Note: the PDK is modified. The flow below ran on ASAP7 with modified .lib files, in which the cells' delays, pin capacitances and power were randomly rescaled. The results are therefore not those of the original ASAP7. The other PDK files (.lef, .gds, wire RC) are unchanged.

===== src/rtl/turing_seq_ctrl.sv =====
`default_nettype none
// +----------------------------------------------------------------------------+
// | Module      : turing_seq_ctrl                                              |
// | Description : Single-tape, 4-state/2-symbol Turing machine job sequencer.  |
// |               Optional step limit enabled by TURING_STEP_LIMIT_EN.         |
// | Revision    : 1.0 - initial release                                        |
// +----------------------------------------------------------------------------+
module turing_seq_ctrl #(
    parameter int HEAD_W = 4,
    parameter int STEP_W = 8,
    localparam int TAPE_W = 2**HEAD_W
) (
    input  logic              clk,
    input  logic              rst,
    input  logic              start_valid,
    output logic              start_ready,
    input  logic [TAPE_W-1:0] start_tape,
    input  logic [HEAD_W-1:0] start_head,
    input  logic [STEP_W-1:0] start_max_steps,
    input  logic              tbl_we,
    input  logic [2:0]        tbl_addr,
    input  logic [5:0]        tbl_data,
    output logic              busy,
    output logic              res_valid,
    input  logic              res_ready,
    output logic [TAPE_W-1:0] res_tape,
    output logic [HEAD_W-1:0] res_head,
    output logic [1:0]        res_state,
    output logic [STEP_W-1:0] res_steps,
    output logic [1:0]        res_status
);

    localparam logic [1:0] c_ctrl_idle = 2'd0;
    localparam logic [1:0] c_ctrl_run  = 2'd1;
    localparam logic [1:0] c_ctrl_done = 2'd2;

    localparam logic [1:0] c_stat_halt = 2'b00;
    localparam logic [1:0] c_stat_off  = 2'b01;
    localparam logic [1:0] c_stat_tmo  = 2'b10;

    localparam logic [1:0] c_mv_right = 2'b01;
    localparam logic [1:0] c_mv_left  = 2'b10;

    localparam logic [HEAD_W-1:0] c_head_max  = '1;
    localparam logic [STEP_W-1:0] c_steps_max = '1;

    logic [1:0]        r_ctrl;
    logic [TAPE_W-1:0] r_tape;
    logic [HEAD_W-1:0] r_head;
    logic [1:0]        r_state;
    logic [STEP_W-1:0] r_steps;
    logic [1:0]        r_status;
    logic [5:0]        r_tbl [0:7];

    logic              w_sym;
    logic [5:0]        w_rule;
    logic              w_halt;
    logic [1:0]        w_move;
    logic              w_wr;
    logic [1:0]        w_nxt;
    logic [STEP_W-1:0] w_steps_nxt;
    logic [HEAD_W-1:0] w_head_nxt;
    logic              w_off;
    logic              w_timeout;

    assign w_sym  = r_tape[r_head];
    assign w_rule = r_tbl[{r_state, w_sym}];
    assign w_halt = w_rule[5];
    assign w_move = w_rule[4:3];
    assign w_wr   = w_rule[2];
    assign w_nxt  = w_rule[1:0];

    assign w_steps_nxt = (r_steps == c_steps_max) ? r_steps : r_steps + 1'b1;
    assign w_off = ((w_move == c_mv_right) && (r_head == c_head_max)) ||
                   ((w_move == c_mv_left)  && (r_head == '0));

    always_comb begin
        w_head_nxt = r_head;
        if (w_move == c_mv_right) begin
            w_head_nxt = r_head + 1'b1;
        end else if (w_move == c_mv_left) begin
            w_head_nxt = r_head - 1'b1;
        end
    end

`ifdef TURING_STEP_LIMIT_EN
    logic [STEP_W-1:0] r_max;

    // A zero limit means the job may run forever.
    assign w_timeout = (r_max != '0) && (w_steps_nxt == r_max);

    always_ff @(posedge clk) begin
        if (rst) begin
            r_max <= '0;
        end else if ((r_ctrl == c_ctrl_idle) && start_valid) begin
            r_max <= start_max_steps;
        end
    end
`else
    logic w_unused_max;

    assign w_timeout    = 1'b0;
    assign w_unused_max = ^start_max_steps;
`endif

    // Rule table; frozen while a job is running.
    always_ff @(posedge clk) begin
        if (rst) begin
            r_tbl[0] <= 6'b001000;
            r_tbl[1] <= 6'b001101;
            r_tbl[2] <= 6'b001110;
            r_tbl[3] <= 6'b001101;
            r_tbl[4] <= 6'b010011;
            r_tbl[5] <= 6'b001110;
            r_tbl[6] <= 6'b100000;
            r_tbl[7] <= 6'b000000;
        end else if (tbl_we && (r_ctrl != c_ctrl_run)) begin
            r_tbl[tbl_addr] <= tbl_data;
        end
    end

    always_ff @(posedge clk) begin
        if (rst) begin
            r_ctrl   <= c_ctrl_idle;
            r_tape   <= '0;
            r_head   <= '0;
            r_state  <= 2'b00;
            r_steps  <= '0;
            r_status <= c_stat_halt;
        end else begin
            case (r_ctrl)
                c_ctrl_idle: begin
                    if (start_valid) begin
                        r_tape   <= start_tape;
                        r_head   <= start_head;
                        r_state  <= 2'b00;
                        r_steps  <= '0;
                        r_status <= c_stat_halt;
                        r_ctrl   <= c_ctrl_run;
                    end
                end
                c_ctrl_run: begin
                    if (w_halt) begin
                        r_status <= c_stat_halt;
                        r_ctrl   <= c_ctrl_done;
                    end else begin
                        r_tape[r_head] <= w_wr;
                        r_state        <= w_nxt;
                        r_steps        <= w_steps_nxt;
                        // Off-tape outranks timeout; the head stays put.
                        if (w_off) begin
                            r_status <= c_stat_off;
                            r_ctrl   <= c_ctrl_done;
                        end else begin
                            r_head <= w_head_nxt;
                            if (w_timeout) begin
                                r_status <= c_stat_tmo;
                                r_ctrl   <= c_ctrl_done;
                            end
                        end
                    end
                end
                c_ctrl_done: begin
                    if (res_ready) begin
                        r_ctrl <= c_ctrl_idle;
                    end
                end
                default: r_ctrl <= c_ctrl_idle;
            endcase
        end
    end

    assign start_ready = (r_ctrl == c_ctrl_idle);
    assign busy        = (r_ctrl == c_ctrl_run);
    assign res_valid   = (r_ctrl == c_ctrl_done);
    assign res_tape    = r_tape;
    assign res_head    = r_head;
    assign res_state   = r_state;
    assign res_steps   = r_steps;
    assign res_status  = r_status;

endmodule
`default_nettype wire


===== config.mk =====
export PLATFORM = asap7
export DESIGN_NAME = turing_seq_ctrl
export DESIGN_NICKNAME = d
export VERILOG_FILES = /design/src/rtl/turing_seq_ctrl.sv
export SDC_FILE = /design/constraint.sdc
export NUM_CORES = 1
export LEC_CHECK = 0
export BC_NLDM_LIB_FILES = /design/modified/asap7sc7p5t_AO_RVT_FF_nldm_211120.lib /design/modified/asap7sc7p5t_INVBUF_RVT_FF_nldm_220122.lib /design/modified/asap7sc7p5t_OA_RVT_FF_nldm_211120.lib /design/modified/asap7sc7p5t_SIMPLE_RVT_FF_nldm_211120.lib /design/modified/asap7sc7p5t_SEQ_RVT_FF_nldm_220123.lib
export BUFFER_PORTS_ARGS = -buffer_cell BUFx4_ASAP7_75t_R
export CAP_MARGIN = 0
export CORE_UTILIZATION = 51
export CORNER = BC
export CTS_CLUSTER_DIAMETER = 30
export CTS_CLUSTER_SIZE = 16
export DETAILED_ROUTE_END_ITERATION = 6
export PLACE_DENSITY = 0.76
export SLEW_MARGIN = 30
export SYNTH_ARGS = -nofsm -noshare
export SYNTH_HDL_FRONTEND = slang
export SYNTH_SLANG_ARGS = --single-unit

===== constraint.sdc =====
# times in ps, capacitances in fF
create_clock -name clk -period 390 [get_ports clk]
set_clock_uncertainty 20 [all_clocks]
set_input_delay 58.5 -clock clk [delete_from_list [all_inputs] [get_ports clk]]
set_output_delay 58.5 -clock clk [all_outputs]
set_load 10 [all_outputs]

===== asap7_excerpts/config.mk =====
# Excerpt of asap7/config.mk
# The design's config.mk overrides what is set with ?=.
export DONT_USE_CELLS          = *x1p*_ASAP7* *xp*_ASAP7*
export DONT_USE_CELLS          += SDF* ICG*
export MIN_ROUTING_LAYER       ?= M2
export MIN_CLK_ROUTING_LAYER   ?= M4
export MAX_ROUTING_LAYER       ?= M7

===== asap7_excerpts/tech.lef =====
# Excerpt of asap7/lef/asap7_tech_1x_201209.lef
LAYER M2
  TYPE ROUTING ;
  DIRECTION HORIZONTAL ;
  WIDTH 0.018 ;
  PITCH 0.045 0.036 ;
END M2
LAYER M3
  TYPE ROUTING ;
  DIRECTION VERTICAL ;
  PITCH 0.036 ;
  WIDTH 0.018 ;
END M3
LAYER M4
  TYPE ROUTING ;
  DIRECTION HORIZONTAL ;
  PITCH 0.048 ;
  WIDTH 0.024 ;
END M4
LAYER M5
  TYPE ROUTING ;
  DIRECTION VERTICAL ;
  PITCH 0.048 ;
  WIDTH 0.024 ;
END M5
LAYER M6
  TYPE ROUTING ;
  DIRECTION HORIZONTAL ;
  PITCH 0.064 ;
  WIDTH 0.032 ;
END M6
LAYER M7
  TYPE ROUTING ;
  DIRECTION VERTICAL ;
  PITCH 0.064 ;
  WIDTH 0.032 ;
  TYPE ROUTING ;
  DIRECTION VERTICAL ;
END M7
# Excerpt of asap7/lef/asap7sc7p5t_28_R_1x_220121a.lef
SITE asap7sc7p5t
  CLASS CORE ;
  SIZE 0.054 BY 0.270 ;
END asap7sc7p5t

===== asap7_excerpts/setRC.tcl =====
# Excerpt of asap7/setRC.tcl
# kohm/um and fF/um, for estimates until the routed wires are extracted.
set_layer_rc -layer M2 -resistance 4.62311E-02 -capacitance 1.84542E-01
set_layer_rc -layer M3 -resistance 3.63251E-02 -capacitance 1.53955E-01
set_layer_rc -layer M4 -resistance 2.03083E-02 -capacitance 1.89434E-01
set_layer_rc -layer M5 -resistance 1.93005E-02 -capacitance 1.71593E-01
set_layer_rc -layer M6 -resistance 1.18619E-02 -capacitance 1.76146E-01
set_layer_rc -layer M7 -resistance 1.25311E-02 -capacitance 1.47030E-01
set_wire_rc -signal -resistance 3.23151E-02 -capacitance 1.73323E-01
set_wire_rc -clock -resistance 5.13971E-02 -capacitance 1.44549E-01

===== asap7_excerpts/modified/cells.lib =====
/* modified .lib (not the original values) */
/* An excerpt, not the whole library; the values are the modified ones that the flow read. Cells:
   for some kinds of gate, the type with the most instances after synthesis (run 1). It also covers
   part of the worst setup path after layout (run 1). Some of that path's arcs have their delay
   table, with only the index points near the path's slews and loads. Of an arc's conditions, only
   those that set its delay on the path are kept. Further tables are examples, with their first few
   index points only. All files have the units and conditions of the first. Other cells, attributes
   and tables are omitted. */
/* /design/modified/asap7sc7p5t_AO_RVT_FF_nldm_211120.lib (modified) */
library (asap7sc7p5t_AO_RVT_FF_nldm_211120) {
  delay_model : table_lookup;
  capacitive_load_unit (1,ff);
  leakage_power_unit : "1pW";
  time_unit : "1ps";
  voltage_unit : "1V";
  nom_voltage : 0.77;
  lu_table_template (delay_template_7x7_x1) {
    variable_1 : input_net_transition;
    variable_2 : total_output_net_capacitance;
  }
  cell (AO21x1_ASAP7_75t_R) {
    area : 0.08748;
    leakage_power () {
      value : 36.0866;
    }
    pin (Y) {
      direction : output;
      function : "(A1 * A2) + (B)";
      timing () {
        related_pin : "B";
        timing_sense : positive_unate;
        timing_type : combinational;
        when : "(!A1 * A2)";
        cell_fall (delay_template_7x7_x1) {
          index_1 ("5, 10");
          index_2 ("0.72, 1.44");
          values ( \
            "15.1358, 17.3406", \
            "16.2617, 18.4683" \
          );
        }
      }
    }
    pin (A1) {
      direction : input;
      capacitance : 0.713009;
    }
    pin (A2) {
      direction : input;
      capacitance : 0.729299;
    }
    pin (B) {
      direction : input;
      capacitance : 0.729632;
    }
  }
}
/* /design/modified/asap7sc7p5t_INVBUF_RVT_FF_nldm_220122.lib (modified) */
library (asap7sc7p5t_INVBUF_RVT_FF_nldm_211120) {
  lu_table_template (delay_template_7x7_x1) {
    variable_1 : input_net_transition;
    variable_2 : total_output_net_capacitance;
  }
  cell (BUFx2_ASAP7_75t_R) {
    area : 0.0729;
    leakage_power () {
      value : 41.7497;
    }
    pin (Y) {
      direction : output;
      function : "A";
    }
    pin (A) {
      direction : input;
      capacitance : 0.715532;
    }
  }
  cell (BUFx6f_ASAP7_75t_R) {
    area : 0.1458;
    pin (Y) {
      direction : output;
      function : "A";
      timing () {
        related_pin : "A";
        timing_sense : positive_unate;
        timing_type : combinational;
        cell_fall (delay_template_7x7_x1) {
          index_1 ("10, 20, 40");
          index_2 ("5.76, 11.52, 23.04");
          values ( \
            "14.9841, 17.745, 22.5971", \
            "18.0847, 20.795, 25.6444", \
            "22.59, 25.426, 30.38" \
          );
        }
      }
    }
    pin (A) {
      direction : input;
      capacitance : 1.65312;
    }
  }
  cell (INVx1_ASAP7_75t_R) {
    area : 0.04374;
    leakage_power () {
      value : 15.6558;
    }
    pin (Y) {
      direction : output;
      function : "!A";
      timing () {
        related_pin : "A";
        timing_sense : negative_unate;
        timing_type : combinational;
        cell_rise (delay_template_7x7_x1) {
          index_1 ("5, 10, 20");
          index_2 ("0.72, 1.44");
          values ( \
            "6.58952, 9.09509", \
            "8.46473, 11.2287", \
            "11.1185, 14.7899" \
          );
        }
      }
    }
    pin (A) {
      direction : input;
      capacitance : 0.704227;
    }
  }
}
/* /design/modified/asap7sc7p5t_OA_RVT_FF_nldm_211120.lib (modified) */
library (asap7sc7p5t_OA_RVT_FF_nldm_211120) {
  lu_table_template (delay_template_7x7_x1) {
    variable_1 : input_net_transition;
    variable_2 : total_output_net_capacitance;
  }
  power_lut_template (power_template_7x7_x1) {
    variable_1 : input_transition_time;
    variable_2 : total_output_net_capacitance;
  }
  cell (OA211x2_ASAP7_75t_R) {
    area : 0.11664;
    pin (Y) {
      direction : output;
      function : "(A1 * B * C) + (A2 * B * C)";
      timing () {
        related_pin : "B";
        timing_sense : positive_unate;
        timing_type : combinational;
        when : "(A1 * A2 * C)";
        cell_fall (delay_template_7x7_x1) {
          index_1 ("5, 10");
          index_2 ("1.44, 2.88");
          values ( \
            "25.0595, 27.8808", \
            "26.6114, 29.4295" \
          );
        }
      }
    }
    pin (A1) {
      direction : input;
      capacitance : 0.562813;
    }
    pin (A2) {
      direction : input;
      capacitance : 0.593236;
    }
    pin (B) {
      direction : input;
      capacitance : 0.454498;
    }
    pin (C) {
      direction : input;
      capacitance : 0.465151;
    }
  }
  cell (OA21x2_ASAP7_75t_R) {
    area : 0.10206;
    leakage_power () {
      value : 82.8751;
    }
    pin (Y) {
      direction : output;
      function : "(A1 * B) + (A2 * B)";
      internal_power () {
        related_pin : "B";
        when : "(!A1 * A2)";
        rise_power (power_template_7x7_x1) {
          index_1 ("5, 10, 20");
          index_2 ("1.44, 2.88, 5.76");
          values ( \
            "0.181302, 0.189692, 0.199042", \
            "0.176375, 0.184209, 0.194055", \
            "0.172404, 0.17801, 0.181463" \
          );
        }
      }
    }
    pin (A1) {
      direction : input;
      capacitance : 0.643091;
    }
    pin (A2) {
      direction : input;
      capacitance : 0.67443;
    }
    pin (B) {
      direction : input;
      capacitance : 0.661774;
    }
  }
}
/* /design/modified/asap7sc7p5t_SIMPLE_RVT_FF_nldm_211120.lib (modified) */
library (asap7sc7p5t_SIMPLE_RVT_FF_nldm_250407) {
  lu_table_template (delay_template_7x7) {
    variable_1 : input_net_transition;
    variable_2 : total_output_net_capacitance;
  }
  power_lut_template (power_template_7x7) {
    variable_1 : input_transition_time;
    variable_2 : total_output_net_capacitance;
  }
  cell (AND3x1_ASAP7_75t_R) {
    area : 0.08748;
    cell_leakage_power : 31.5963;
    leakage_power () {
      value : 31.5963;
    }
    pin (Y) {
      direction : output;
      function : "(A * B * C)";
      timing () {
        related_pin : "C";
        timing_sense : positive_unate;
        timing_type : combinational;
        cell_fall (delay_template_7x7) {
          index_1 ("20, 40");
          index_2 ("0.72, 1.44");
          values ( \
            "17.0928, 19.215", \
            "21.4097, 23.6087" \
          );
        }
      }
    }
    pin (A) {
      direction : input;
      capacitance : 0.679455;
    }
    pin (B) {
      direction : input;
      capacitance : 0.636945;
    }
    pin (C) {
      direction : input;
      capacitance : 0.671234;
    }
  }
  cell (FAx1_ASAP7_75t_R) {
    area : 0.20412;
    cell_leakage_power : 85.8037;
    leakage_power () {
      value : 85.8037;
    }
    pin (CON) {
      direction : output;
      function : "(!A * !B) + (!A * !CI) + (!B * !CI)";
    }
    pin (SN) {
      direction : output;
      function : "(A * B * !CI) + (A * !B * CI) + (!A * B * CI) + (!A * !B * !CI)";
      timing () {
        related_pin : "CI";
        timing_sense : non_unate;
        timing_type : combinational;
        cell_fall (delay_template_7x7) {
          index_1 ("20, 40, 80");
          index_2 ("0.72, 1.44");
          values ( \
            "35.105, 45.7756", \
            "41.1097, 52.4454", \
            "49.9193, 63.1077" \
          );
        }
      }
    }
    pin (A) {
      direction : input;
      capacitance : 2.16588;
    }
    pin (B) {
      direction : input;
      capacitance : 2.3765;
    }
    pin (CI) {
      direction : input;
      capacitance : 1.75037;
    }
  }
  cell (NAND2x1_ASAP7_75t_R) {
    area : 0.08748;
    cell_leakage_power : 58.4182;
    leakage_power () {
      value : 58.4182;
    }
    pin (Y) {
      direction : output;
      function : "(!A) + (!B)";
      timing () {
        related_pin : "A";
        timing_sense : negative_unate;
        timing_type : combinational;
        cell_rise (delay_template_7x7) {
          index_1 ("5, 10");
          index_2 ("0.72, 1.44, 2.88");
          values ( \
            "8.37534, 10.5378, 14.7412", \
            "10.1455, 12.3209, 16.5529" \
          );
        }
      }
    }
    pin (A) {
      direction : input;
      capacitance : 1.11135;
    }
    pin (B) {
      direction : input;
      capacitance : 1.11297;
    }
  }
  cell (NOR2x1_ASAP7_75t_R) {
    area : 0.08748;
    cell_leakage_power : 24.7714;
    leakage_power () {
      value : 24.7714;
    }
    pin (Y) {
      direction : output;
      function : "(!A * !B)";
      timing () {
        related_pin : "A";
        timing_sense : negative_unate;
        timing_type : combinational;
        cell_rise (delay_template_7x7) {
          index_1 ("5, 10");
          index_2 ("0.72, 1.44, 2.88");
          values ( \
            "8.64918, 11.0573, 15.7671", \
            "10.2028, 12.6877, 17.4211" \
          );
        }
      }
    }
    pin (A) {
      direction : input;
      capacitance : 1.00228;
    }
    pin (B) {
      direction : input;
      capacitance : 1.01585;
    }
  }
  cell (OR3x1_ASAP7_75t_R) {
    area : 0.08748;
    cell_leakage_power : 34.2191;
    leakage_power () {
      value : 34.2191;
    }
    pin (Y) {
      direction : output;
      function : "(A) + (B) + (C)";
      internal_power () {
        related_pin : "C";
        rise_power (power_template_7x7) {
          index_1 ("5, 10, 20");
          index_2 ("0.72, 1.44");
          values ( \
            "0.268416, 0.2772", \
            "0.261734, 0.268719", \
            "0.255466, 0.261712" \
          );
        }
      }
    }
    pin (A) {
      direction : input;
      capacitance : 0.660232;
    }
    pin (B) {
      direction : input;
      capacitance : 0.619319;
    }
    pin (C) {
      direction : input;
      capacitance : 0.652731;
    }
  }
  cell (OR5x1_ASAP7_75t_R) {
    area : 0.11664;
    pin (Y) {
      direction : output;
      function : "(A) + (B) + (C) + (D) + (E)";
      timing () {
        related_pin : "B";
        timing_sense : positive_unate;
        timing_type : combinational;
        cell_fall (delay_template_7x7) {
          index_1 ("10, 20");
          index_2 ("1.44, 2.88");
          values ( \
            "30.7933, 35.7927", \
            "32.804, 37.7896" \
          );
        }
      }
    }
    pin (A) {
      direction : input;
      capacitance : 0.573013;
    }
    pin (B) {
      direction : input;
      capacitance : 0.527703;
    }
    pin (C) {
      direction : input;
      capacitance : 0.525679;
    }
    pin (D) {
      direction : input;
      capacitance : 0.526089;
    }
    pin (E) {
      direction : input;
      capacitance : 0.567265;
    }
  }
  cell (TIELOx1_ASAP7_75t_R) {
    area : 0.04374;
    cell_leakage_power : 1.1918;
    leakage_power () {
      value : 1.1918;
    }
    pin (L) {
      direction : output;
      function : "0";
    }
  }
  cell (XOR2x2_ASAP7_75t_R) {
    area : 0.16038;
    cell_leakage_power : 89.9004;
    leakage_power () {
      value : 89.9004;
    }
    pin (Y) {
      direction : output;
      function : "(A * !B) + (!A * B)";
      timing () {
        related_pin : "A";
        timing_sense : non_unate;
        timing_type : combinational;
        cell_rise (delay_template_7x7) {
          index_1 ("5, 10, 20");
          index_2 ("1.44, 2.88");
          values ( \
            "28.1651, 31.3172", \
            "29.9542, 33.1114", \
            "33.0656, 36.2255" \
          );
        }
      }
    }
    pin (A) {
      direction : input;
      capacitance : 0.876327;
    }
    pin (B) {
      direction : input;
      capacitance : 0.951931;
    }
  }
}
/* /design/modified/asap7sc7p5t_SEQ_RVT_FF_nldm_220123.lib (modified) */
library (asap7sc7p5t_SEQ_RVT_FF_nldm_220123) {
  lu_table_template (delay_template_7x7) {
    variable_1 : input_net_transition;
    variable_2 : total_output_net_capacitance;
  }
  power_lut_template (passive_power_template_7x1) {
    variable_1 : input_transition_time;
  }
  cell (DFFHQNx1_ASAP7_75t_R) {
    area : 0.2916;
    leakage_power () {
      value : 141.656;
    }
    pin (QN) {
      direction : output;
      function : "IQN";
      timing () {
        related_pin : "CLK";
        timing_sense : non_unate;
        timing_type : rising_edge;
        cell_fall (delay_template_7x7) {
          index_1 ("20, 40, 80");
          index_2 ("0.72, 1.44, 2.88");
          values ( \
            "38.2841, 42.0348, 48.0951", \
            "42.4129, 46.152, 52.211", \
            "47.8422, 51.5846, 57.6403" \
          );
        }
      }
    }
    pin (CLK) {
      direction : input;
      capacitance : 0.595091;
      internal_power () {
        when : "(!D * !QN)";
        fall_power (passive_power_template_7x1) {
          index_1 ("5, 10, 20");
          values ( \
            "0.489058, 0.485111, 0.481597" \
          );
        }
      }
    }
    pin (D) {
      direction : input;
      capacitance : 0.708339;
    }
    ff (IQN,IQNN) {
      clocked_on : "CLK";
      next_state : "!D";
    }
  }
}

Results with the modified .lib:
# After elaboration in Yosys (flattened, before gate mapping)
# Memory sizes are Yosys's and may differ from the RTL's.
# Index checks and enable logic that the tools add are counted.
[totals]
ram_bits = 48
in_bits = 42
word_cells = 77
reg_bits = 34
mem_count = 1
out_inout_bits = 35
[classes]
muxes = 37
n_addsub = 3
n_reduce_logical = 14
magnitude_cmp = 2
eq_ne = 14
[memory_table]
columns = ["memory", "words", "word_bits", "rd", "rd_ports_with_merged_regs", "write_ports", "line_no", "rtl"]
rows = [
  ["r_tbl", 8, 6, 1, 0, 8, "53", "logic [5:0] r_tbl [0:7];"],
]
[ops]
columns = ["cell", "count"]
rows = [
  ["16-bit two-way mux", 2],
  ["16-bit case mux with 2 select lines", 1],
  ["8-bit two-way mux", 3],
  ["4-bit two-way mux", 5],
  ["16-bit bitwise mux", 1],
  ["2-bit two-way mux", 8],
  ["8-bit case mux with 2 select lines", 1],
  ["3-bit AND reduction", 3],
  ["8-bit by 1-bit adder with 8-bit output (second input constant)", 1],
  ["8-bit == test (second input constant)", 1],
  ["1-bit two-way mux", 8],
  ["2-bit inequality test (second input constant)", 4],
  ["2-bit case mux with 2 select lines", 2],
  ["4-bit case mux with 2 select lines", 1],
  ["6-bit two-way mux", 1],
  ["3-bit by 1-bit inequality test with 1-bit output (second input constant)", 2],
  ["2-bit case mux with 3 select lines", 1],
  ["6-bit OR reduction", 1],
  ["4-bit by 5-bit less-than comparator with 1-bit output (second input constant)", 1],
  ["5-bit AND reduction", 1],
  ["4-bit by 1-bit adder with 4-bit output (second input constant)", 1],
  ["1-bit binary-select mux with 4-bit select", 1],
  ["1-bit demux with 4-bit select", 1],
  ["2-bit by 1-bit == test with 1-bit output (second input constant)", 2],
  ["other kinds (12)", 17],
]

# Depth between registers and ports, before layout
# Gate-level depths: netlist (run 1).
# An unclocked memory read counts as a cell.
[depth]
ltp_word = 9
mapped_depth = 15
mapped_depth_nobuf = 12

# Worst setup path after synthesis (run 1)
# OpenSTA, ideal clock, no wires.
[synth_timing]
path_type = "reg-to-reg"
from = "reg r_head[0] (netlist: res_head[0])"
to = "reg r_head[1] (netlist: res_head[1])"
n_path_buf = 0
path_stages_with_launch = 13
arrival_ps = 397.3
path_slack_ps = -38.1
t_required_ps = 359.2
synth_period_minus_slack_ps = 428.1
setup_time_ps = 10.8
cell_sequence = "DFFHQNx1 -> INVx2 -> AND2x2 -> AO21x2 -> OA21x2 -> OA211x2 -> OR5x1 -> AOI211x1 -> FAx1 -> AND3x1 -> AO21x1 -> OR2x2 -> OA211x2"
[synth_between]
elab_chain_cells = 8
word_cells_on_any_way = 21
cone_classes = "add/sub: 2; eq/ne: 6; mux: 7; reduce/logical: 5; memory: 1"
[synth_rtl]
columns = ["item", "line_no", "rtl"]
rows = [
  ["start: declaration", "49", "logic [HEAD_W-1:0] r_head;"],
  ["start signal: assignment", "135", "r_head <= start_head;"],
  ["start signal: assignment", "155", "r_head <= w_head_nxt;"],
  ["1-bit binary-select mux with 4-bit select", "66", "assign w_sym = r_tape[r_head];"],
  ["1-bit two-way mux (implied by the code)", "66", ""],
  ["memory 8 x 6 bit", "--", ""],
  ["2-bit by 1-bit == test with 1-bit output or 2-bit == test (tied branches)", "--", ""],
  ["4-bit two-way mux, or another cell as far along", "79", "if (w_move == c_mv_right) begin"],
  ["4-bit two-way mux or 1-bit logical OR (tied branches)", "151, 74", ""],
  ["4-bit two-way mux or 2-bit inequality test (tied branches)", "--", ""],
  ["4-bit case mux with 2 select lines or 5-bit AND reduction (tied branches)", "--", ""],
]
# Parallel ways exist; a longest one is shown, timed or not. The select of a mux whose other input is x is not followed.
# A chain may end at the register's enable or synchronous reset.

# Worst setup path after layout (run 1)
[layout_timing]
from = "reg r_head[3] (netlist: res_head[3])"
to = "reg r_head[1] (netlist: res_head[1])"
# Same word-level chain as after synthesis.

# Cells and area after synthesis (run 1), for the excerpt's cell types
[synth_cells_by_type]
columns = ["cell", "count", "area_um2"]
rows = [
  ["DFFHQNx1", 81, 23.620],
  ["INVx1", 74, 3.237],
  ["OA21x2", 57, 5.817],
  ["OR3x1", 49, 4.287],
  ["BUFx2", 38, 2.770],
  ["OA211x2", 36, 4.199],
  ["AND3x1", 36, 3.149],
  ["NAND2x1", 36, 3.149],
  ["AO21x1", 34, 2.974],
  ["NOR2x1", 11, 0.962],
  ["OR5x1", 6, 0.700],
  ["BUFx6f", 2, 0.292],
  ["FAx1", 1, 0.204],
  ["XOR2x2", 1, 0.160],
  ["TIELOx1", 1, 0.044],
  ["types not in the excerpt (23)", 151, 18.998],
  ["total", 614, 74.562],
]

# Worst setup path after layout (run 1), arc by arc
# Extracted parasitics: loads include the wires, and delays are computed at the effective capacitance, not at the whole load.
[layout_launch]
path_type = "reg-to-reg"
launch_clock_arrival_ps = 50.5
[layout_arcs]
columns = ["cell", "pins", "edge_in_out", "input_wire_delay_ps", "input_slew_ps", "output_load_fF", "cell_delay_ps"]
rows = [
  ["DFFHQNx1", "CLK->QN", "rise->fall", 0.0, 21.4, 2.79, 47.9],
  ["BUFx6f", "A->Y", "fall->fall", 0.2, 25.8, 8.73, 20.5],
  ["AND2x2", "B->Y", "fall->fall", 0.4, 12.0, 0.60, 15.9],
  ["OA211x2", "C->Y", "fall->fall", 0.0, 6.3, 2.49, 29.0],
  ["AO21x2", "B->Y", "fall->fall", 0.3, 13.8, 5.53, 26.1],
  ["OA21x2", "A2->Y", "fall->fall", 1.2, 19.6, 6.43, 27.5],
  ["OA211x2", "A1->Y", "fall->fall", 0.4, 21.1, 0.70, 23.8],
  ["OR5x1", "B->Y", "fall->fall", 0.1, 11.3, 1.83, 32.3],
  ["AOI211x1", "A1->Y", "fall->rise", 0.2, 17.6, 3.04, 21.0],
  ["FAx1", "CI->SN", "rise->fall", 0.5, 34.1, 0.96, 43.0],
  ["AND3x1", "C->Y", "fall->fall", 0.1, 30.0, 0.78, 19.4],
  ["AO21x1", "B->Y", "fall->fall", 0.0, 7.9, 0.61, 15.4],
  ["OR2x2", "B->Y", "fall->fall", 0.0, 7.9, 0.68, 15.3],
  ["OA211x2", "B->Y", "fall->fall", 0.1, 5.9, 0.85, 24.2],
]
[layout_capture]
arrival_ps = 415.5
t_required_ps = 420.9
path_slack_ps = 5.5

Results with the modified .lib:
==> impl_metrics.csv, run 1 <==
group,metric,value,unit
place,gp_congestion,0.576,
yosys,ys_seq_area_share,31.7,%
setup_path,regToRegEndpoint,"res_head[1]",
global_routing,overflow,0,
routing,drtIter0Drc,88,
clock_tree,cts_max_level,3,
sta,setup_ws,5.48,ps
floorplanning,ios,77,
floorplanning,dieArea,199,sq um
outcome,outcome,"finished clean",
floorplanning,start_util,52.1,%
setup_path,crit_fanout,9,
setup_path,crit_top_cell,"OA211x2",
hold_path,hold_class,"input pin to register",
yosys,yosys_warnings,1,
setup_path,cp-start-kind,"register",
global_routing,first_global_vias,5502,
sta,setup_viol,0,
sta,holdWs,8.73,ps
routing,drt-wirelength-per-cell,2.21,um
routing,drt_wl_total,1720,um
power,power_density,20700,mW/mm^2
clock_tree,cts_sinks,81,
sta,period_needed,385,ps
setup_path,crit_path_max_incr_delay,48,ps
setup_path,r2r-start,"res_head[3]",
floorplanning,dieWidth,14.1,um
global_routing,grt_pass1_wl,2680,um
finish,area_growth,15.8,%
yosys,syn-cell-area,74.6,sq um
yosys,synth-seq-cells,81,
setup_path,path_delay_family,"compound AO/OA/AOI/OAI gates",
setup_path,required,421,ps
global_routing,track_usage,10.6,%
sta,finalSetupTns,0,ps
routing,dr.pass1.iters,4,
place,io_buffers,67,
sta,rsz0062_at_grt,"yes",
power,peakVddDrop,5.17,mV
setup_path,critPathCaptureType,"register",
yosys,synthDistinctLibCells,38,
setup_path,r2r_cells,13,
clock_tree,clk_pin_slew,23,ps
routing,drc,0,
finish,layout.nets,729,
setup_path,crit_arrival,415,ps
floorplanning,num_rows,44,
setup_path,path_cells,"BUFx6f -> AND2x2 -> OA211x2 -> AO21x2 -> OA21x2 -> OA211x2 -> OR5x1 -> AOI211x1 -> FAx1 -> AND3x1 -> AO21x1 -> OR2x2 -> OA211x2",
job,maxCapViolCount,0,
clock_tree,clk_latency,52,ps
sta,final_hold_viol_count,0,
place,place_ws,-2.67,ps
yosys,syn_area_per_cell,0.121,sq um
clock_tree,cts_tree,"built",
yosys,synthesis.nets,657,
finish,ff_latch_area,23.6,sq um
setup_path,cp.depth,13,
floorplanning,die_height,14.1,um
routing,final_antenna_net_count,0,
finish,nFillCells,761,
place,dpl.hpwl,1270,um
finish,layout-drive-gt1-share,39.4,%
power,p_leak,36.0,nW
sta,post-route-period-util,98.6,%
setup_path,slowest_stage,"DFFHQNx1",
yosys,synthArstFlopShare,0,%
finish,multi_input_area,44.2,sq um
clock_tree,cts_buffer_depth,2,
sta,max_freq,2600,MHz
setup_path,reg2reg_slack,5,ps
sta,slew_viol_final,0,
setup_path,worstSetupPathType,"register to register",
clock_tree,clockRootBuffer,"BUFx4",
routing,via_count,6063,
global_routing,grt_max_degree,58,
setup_path,path_buf_inv,1,
finish,post-route-cell-area,86.3,sq um
routing,vias_per_cell,7.78,
setup_path,cp-endpoint,"res_head[1]",
yosys,synth_flop_cell,"DFFHQNx1",
clock_tree,cts_made_buffers,9,
yosys,syn_inst,614,
sta,worstMarginPinSlew,168,ps
setup_path,worstSetupStartpoint,"res_head[3]",
place,placed_area,83.4,sq um
finish,n_antenna_cell,0,
sta,slew_headroom,47.5,%
floorplanning,core,143,sq um
## stage by stage
step           cells  power (W)  util, %
2_1_floorplan    614    0.00131        -
3_3_place_gp     755    0.00152     58.3
3_5_place_dp     755    0.00153     58.3
4_1_cts          771    0.00176     59.8
5_1_grt          779    0.00185     60.4
6_report         779    0.00179     60.4
## cell families (layout without fill, tap and decap cells)
| kind of cell | Yosys count | in the layout | share of synthesized area (%) |
|---|---|---|---|
| simple gates | 207 | 207 | 25.7 |
| compound gates | 205 | 205 | 32.9 |
| buf+inv | 118 | 195 | 9.15 |
| flops | 81 | 81 | 31.7 |
| fa+ha+maj | 1 | 1 | 0.274 |
| other cells | 1 | 1 | 0.0587 |
| xor+xnor | 1 | 1 | 0.215 |
## worst min path at each step
stage / start / to / slack (ps) / cells after the start
floorplan: r_tbl[3][5] / r_tbl[3][5] / 26 / 2
global placement: r_tbl[1][1] / r_tbl[1][1] / 28 / 2
detailed placement: r_tbl[0][1] / r_tbl[0][1] / 28 / 2
CTS: tbl_data[1] / r_tbl[7][1] / 8 / 2
global route: tbl_data[2] / r_tbl[3][2] / 7 / 2
finish: tbl_data[1] / r_tbl[7][1] / 9 / 2
## report_power, final
part	leakage [nW]	total, W	internal (W)	switching, W
Sequential	11.9	0.000288	0.000253	0.0000348
Combinational	23.4	0.00127	0.000474	0.000796
Clock	0.776	0.000234	0.0000976	0.000136
Total	36.0	0.00179	0.000825	0.000967
## state kept, by name, summed over array words and instances (netlist names)
register	count
r_tbl	48
res_status	1
res_tape	16
r_ctrl	2
res_state	2
res_head	4
res_steps	8
## layout by cell type, fill, tap and decap left out, drive strengths merged, types with 2 or more instances in the layout
| cell type | netlist | final |
|---|---|---|
| AND3 | 37 | 37 |
| NAND3 | 2 | 2 |
| AND2 | 24 | 24 |
| NAND2 | 36 | 36 |
| AND4 | 12 | 12 |
| AO21 | 36 | 36 |
| AOI211 | 14 | 14 |
| OR4 | 11 | 11 |
| NOR2 | 11 | 11 |
| OR2 | 8 | 8 |
| AND5 | 7 | 7 |
| OR3 | 51 | 51 |
| OA21 | 57 | 57 |
| INV | 77 | 80 |
| OA221 | 2 | 2 |
| OAI21 | 26 | 26 |
| NOR3 | 2 | 2 |
| BUF | 41 | 114 |
| AOI221 | 3 | 3 |
| AOI21 | 19 | 19 |
| OA211 | 36 | 36 |
| OR5 | 6 | 6 |
| DFFHQN | 81 | 81 |
| AO31 | 8 | 8 |
## area by class of cell
| type | instances | share of cell area (%) |
|---|---|---|
| clock buffers | 12 | 1.81 |
| tie cells | 1 | 0.0507 |
| inverters | 77 | 4.15 |
| repair buffers | 102 | 11.8 |
| clock inverters | 4 | 0.709 |
| multi-input cells | 414 | 51.1 |
| flip-flops and latches | 81 | 27.4 |
| well taps | 88 | 2.97 |
## synthesized netlist by cell type, types with 19 or more instances
master / instances / area share, %
AOI21x1: 19 / 3.0
OR3x1: 49 / 5.7
NAND2x1: 36 / 4.2
AND2x2: 24 / 2.8
OA211x2: 36 / 5.6
INVx1: 74 / 4.3
AND3x1: 36 / 4.2
OA21x2: 57 / 7.8
OAI21x1: 26 / 4.1
BUFx2: 38 / 3.7
AO21x1: 34 / 4.0
DFFHQNx1: 81 / 32
## repair_timing
| action | 4_1_cts | 5_1_grt |
|---|---|---|
| setup buffers | 0 | 7 |
| hold buffers | 0 | 0 |
| setup endpoints to repair | 0 | 12 |
| gates resized for setup | 0 | 2 |
| endpoints found under the hold margin | 0 | 0 |
## per-layer routing
layer  wire length, um  global-route usage, %
M6                   0                      0
M4                 161                   2.08
M5                  43                   2.98
M3                 883                   22.7
M2                 633                   23.6
M7                   0                      0
(Power assumes the default switching activity.)
==> run 2: changes to the inputs <==
Settings changed: CORE_MARGIN from default to 1.2.
Results with the modified .lib:
==> run 2 against run 1 <==
  * Clock power increased by 9.0%
  * Count of clock-buffer cells in the layout stayed put
  * Via count fell by 1.6%
  * Non-clock buffer count is 1 lower
  * Die area up 5.8%
  * Critical endpoint unchanged
  * Flip-flop and latch count is the same
  * Hold slack worse by 0.49 ps
==> impl_metrics.csv, run 2 (synthesized netlist as in run 1, its figures left out) <==
group,metric,value,unit
outcome,outcome,"finished clean",
setup_path,path_delay_family,"simple AND/OR/NAND/NOR gates",
routing,drtIter0Drc,117,
finish,largest_reg_flops,48,
finish,final_common_cell,"DFFHQNx1",
setup_path,critPathCaptureType,"register",
hold_path,hold_class,"input pin to register",
power,power_density,20900,mW/mm^2
setup_path,worstSetupPathType,"register to register",
clock_tree,cts_made_buffers,9,
job,maxCapViolCount,0,
global_routing,use_m2,22.7,%
setup_path,r2r-start,"res_head[3]",
clock_tree,cts_sinks,81,
routing,via_count,5965,
clock_tree,hold_buffers,0,
clock_tree,clk_latency,52,ps
sta,worstMarginPinSlew,93.6,ps
setup_path,worstSetupStartpoint,"res_head[3]",
clock_tree,cts_tree,"built",
clock_tree,cts_buffer_depth,2,
sta,setup_ws,0.0882,ps
floorplanning,ios,77,
setup_path,slowest_stage,"DFFHQNx1",
clock_tree,clk_pin_slew,23,ps
sta,post-route-period-util,100,%
routing,dr.pass1.iters,4,
sta,max_freq,2560,MHz
setup_path,crit_path_max_incr_delay,49,ps
sta,setup_viol,0,
setup_path,path_buf_inv,3,
finish,nFillCells,744,
power,switching_share,54.0,%
place,gp_congestion,0.558,
power,share_comb_of_total_power,70.0,%
global_routing,track_usage,9.97,%
power,total_power,0.00181,W
global_routing,grt_max_degree,36,
floorplanning,num_rows,44,
finish,n_antenna_cell,0,
sta,slew_viol_final,0,
global_routing,use_m4,2.59,%
sta,final_hold_viol_count,0,
finish,top_register,"r_tbl",
power,seq_power_share,15.9,%
finish,stdcell_count,778,
floorplanning,die_height,14.5,um
finish,final_util,60.8,%
place,dpl.hpwl,1280,um
power,internal_power,0.000834,W
clock_tree,cts_max_level,3,
routing,drt_wl_total,1710,um
sta,slew_headroom,70.8,%
floorplanning,dieArea,210,sq um
finish,layout.nets,728,
setup_path,cp-start-kind,"register",
clock_tree,clockRootBuffer,"BUFx4",
place,io_buffers,67,
power,peakVddDrop,6.46,mV
place,dp.cells,754,
global_routing,gr-usage-m3,20.1,%
place,place_ws,-3.21,ps
setup_path,required,421,ps
routing,vias_per_cell,7.67,
setup_path,crit_top_cell,"OA211x2",
power,p_leak,36.2,nW
setup_path,crit_fanout,7,
floorplanning,core,143,sq um
global_routing,overflow,0,
global_routing,grt_pass1_wl,2730,um
hold_path,worstHoldStart,"tbl_data[1]",
power,clkPwrFrac,14.1,%
routing,final_antenna_net_count,0,
setup_path,path_cells,"BUFx6f -> INVx8 -> OA211x2 -> OR3x2 -> BUFx3 -> AND5x2 -> AOI21x1 -> AND5x1 -> AOI211x1 -> FAx1 -> AND3x1 -> AO21x1 -> OR2x2 -> OA211x2",
sta,period_needed,390,ps
finish,most-common-layout-cells,"DFFHQNx1, BUFx4, INVx1, OA21x2, OR3x1",
power,p_sw,0.000979,W
global_routing,first_global_vias,5524,
routing,drt-wirelength-per-cell,2.20,um
setup_path,crit_arrival,421,ps
sta,holdWs,8.25,ps
finish,layout-drive-gt1-share,39.4,%
routing,drc,0,
floorplanning,dieWidth,14.5,um
sta,rsz0062_at_grt,"yes",
floorplanning,start_util,52.1,%
finish,area_growth,16.6,%
global_routing,busiest_layer,"M2",
run 2: cell types whose count changed in the layout (fill, tap and decap cells not counted):
cell / before / now
BUFx3: 29 / 28
BUFx6f: 5 / 6
BUFx16f: 0 / 1
CKINVDCx6p67: 0 / 1
INVx5: 2 / 0
BUFx8: 1 / 0
BUFx2: 1 / 0
AND5x1: 7 / 6
AND5x2: 0 / 1
INVx8: 1 / 2
run 2: final cells by class:
class	instances	area, sq um	share of cell area, %
Tie cell	1	0.0437	0.0503
Timing Repair Buffer	101	10.2	11.7
Multi-Input combinational cell	414	44.3	51.0
Inverter	77	3.59	4.13
Clock buffer	12	1.71	1.96
Sequential cell	81	23.6	27.2
Tap cell	88	2.57	2.95
Clock inverter	4	0.904	1.04
run 2: worst register-to-register path, stage by stage (launching register included):
cell and delay (ps):
DFFHQNx1 49, BUFx6f 20, INVx8 10, OA211x2 30
OR3x2 32, BUFx3 21, AND5x2 24, AOI21x1 10
AND5x1 35, AOI211x1 19, FAx1 48, AND3x1 19
AO21x1 16, OR2x2 15, OA211x2 24
run 2: power groups by stage:
stage	clock [W]	sequential (W)	combinational, W
after floorplan	0	0.000297	0.00101
after global placement	0	0.000299	0.00122
after detailed placement	0	0.000300	0.00123
after CTS	0.000255	0.000291	0.00123
after global routing	0.000266	0.000292	0.00131
final	0.000255	0.000289	0.00127
run 2: final timing paths:
path,slack (ps),cells after the start,end
worst max-delay path,0.09,14,res_head[1]
worst min-delay path,8,2,r_tbl[5][1]
worst max register to register,0.09,14,res_head[1]
worst min register to register,28,2,r_tbl[1][1]
run 2: what timing repair did:
item,4_1_cts,5_1_grt
endpoints found under the setup margin,0,12
gates resized for setup,0,3
setup buffers,0,8
run 2: per-stage QoR:
step	TNS [ps]	cell area [sq um]
after floorplan	-29.4	74.7
after global placement	-1.22	83.3
after detailed placement	-3.21	83.3
after CTS	0	85.9
after global routing	-5.78	86.9
final	0	86.9
run 2: per-layer routing:
layer	vias up	wire [um]
M5	0	45
M3	397	841
M6	0	0
M1	2320	-
M7	-	0
M2	3203	644
M4	45	179
==> run 3: changes to the inputs <==
Clock period 390 ps to 340 ps, I/O delays scaled along.
Results with the modified .lib:
==> run 3 against run 2 <==
  * The flow now finishes with violations (setup timing)
  * Register-to-register slack got worse by 44 ps
  * Die area is the same
  * Core utilization is 1.8 points higher
  * Clock power rose by 15%
  * Critical path type unchanged
  * Largest cell class unchanged
  * Largest power group unchanged
  * Highest routed layer unchanged
==> impl_metrics.csv, run 3 (synthesized netlist as in run 1, its figures left out) <==
group,metric,value,unit
sta,setup_ws,-43.9,ps
finish,layout-drive-gt1-share,42.4,%
setup_path,critPathCaptureType,"register",
place,io_buffers,67,
clock_tree,cts_buffer_depth,2,
sta,rsz0062_at_grt,"yes",
setup_path,cp-start-kind,"register",
setup_path,required,374,ps
routing,vias_per_cell,7.54,
sta,slew_headroom,37.0,%
outcome,outcome,"finished, violations left",
job,maxCapViolCount,0,
routing,drt-wirelength-per-cell,2.17,um
finish,largest_reg_flops,48,
clock_tree,clockRootBuffer,"BUFx4",
power,p_leak,37.6,nW
floorplanning,start_util,52.1,%
floorplanning,ios,77,
place,placed_area,86.1,sq um
finish,n_antenna_cell,0,
floorplanning,core,143,sq um
routing,drtIter0Drc,136,
floorplanning,dieWidth,14.5,um
floorplanning,die_height,14.5,um
clock_tree,cts_made_buffers,9,
sta,holdWs,2.48,ps
finish,final_common_cell,"DFFHQNx1",
sta,worstMarginPinSlew,202,ps
routing,drt_wl_total,1750,um
clock_tree,cts_max_level,3,
setup_path,crit_arrival,418,ps
routing,dr.pass1.iters,4,
finish,area_growth,20.0,%
finish,nFillCells,760,
global_routing,grt_pass1_wl,2770,um
power,power_density,24700,mW/mm^2
floorplanning,dieArea,210,sq um
outcome,failed_checks,"setup timing",
routing,via_count,6081,
sta,post-route-period-util,113,%
place,dpl.hpwl,1320,um
hold_path,hold_class,"input pin to register",
routing,final_antenna_net_count,0,
setup_path,worstSetupPathType,"register to register",
global_routing,overflow,0,
sta,final_hold_viol_count,0,
routing,drc,0,
place,gp_congestion,0.573,
finish,most-common-layout-cells,"DFFHQNx1, BUFx4, INVx1, OA21x2, BUFx3",
clock_tree,clk_pin_slew,24,ps
sta,setup_viol,32,
floorplanning,num_rows,44,
clock_tree,clk_latency,53,ps
setup_path,crit_fanout,15,
finish,layout.nets,757,
global_routing,first_global_vias,5748,
clock_tree,cts_sinks,81,
clock_tree,cts_tree,"built",
sta,finalSetupTns,-921,ps
sta,period_needed,384,ps
global_routing,grt_max_degree,57,
global_routing,track_usage,10.3,%
finish,top_register,"r_tbl",
finish,post-route-cell-area,89.5,sq um
sta,max_freq,2600,MHz
sta,slew_viol_final,0,
power,peakVddDrop,6.65,mV
==> run 3: final timing paths <==
| path | slack (ps) | cells after the start | end | start |
|---|---|---|---|---|
| worst max-delay path | -44 | 13 | res_head[1] | res_head[1] |
| worst min-delay path | 2 | 2 | r_tbl[7][3] | tbl_data[3] |
| worst max register to register | -44 | 13 | res_head[1] | res_head[1] |
| worst min register to register | 27 | 2 | r_tbl[6][1] | r_tbl[6][1] |
==> run 3: area by class of cell <==
type	instances	area, sq um	share of cell area (%)
multi-input cells	414	44.4	49.7
flip-flops and latches	81	23.6	26.4
repair buffers	130	12.8	14.3
inverters	77	3.59	4.01
well taps	88	2.57	2.87
clock buffers	13	1.91	2.13
clock inverters	3	0.510	0.570
tie cells	1	0.0437	0.0489
==> run 3: report_power, final <==
part	total (W)	internal [W]	switching (W)	leakage (nW)
clock	0.000292	0.000134	0.000158	0.904
combinational	0.00159	0.000637	0.000950	24.8
sequential	0.000329	0.000291	0.0000389	11.9
total	0.00221	0.00106	0.00115	37.6
==> run 3: worst max-delay path: stages, from the launching register on <==
cell and delay, ps:
DFFHQNx1 48, BUFx6f 21, NAND2x1 8, OA211x2 30, OR3x2 32, AND3x2 23, OA211x2 23, OR5x1 32
AOI211x1 24, FAx1 45, AND3x1 20, AO21x1 16, OR2x2 15, OA211x2 24
==> run 3: routing by layer <==
metal  global-route usage [%]  share of wire (%)  vias to the layer above  wire length [um]
M1                          -                  -                     2378                 -
M2                       22.7                 37                     3297               648
M3                       21.2                 50                      341               882
M4                       2.10                8.5                       65               148
M5                       3.81                4.1                        0                72
M6                          0                  0                        0                 0
M7                          0                  0                        -                 0
==> run 3: what timing repair did <==
| item | 4_1_cts | 5_1_grt |
|---|---|---|
| setup endpoints to repair | 32 | 32 |
| setup buffers | 4 | 2 |
| resized for setup | 5 | 0 |
| hold endpoints to repair | 5 | 3 |
| pin swaps | 1 | 1 |
| hold buffers | 1 | 2 |
==> run 3: stage by stage <==
stage          total power, W  instances  setup WS, ps  utilization (%)
5_1_grt               0.00228        807         -51.2             62.5
6_report              0.00221        807         -43.9             62.5
4_1_cts               0.00219        803         -40.6             62.3
2_1_floorplan         0.00151        614         -68.8                -
3_5_place_dp          0.00187        782         -47.7             60.2
3_3_place_gp          0.00185        782         -42.5             60.2
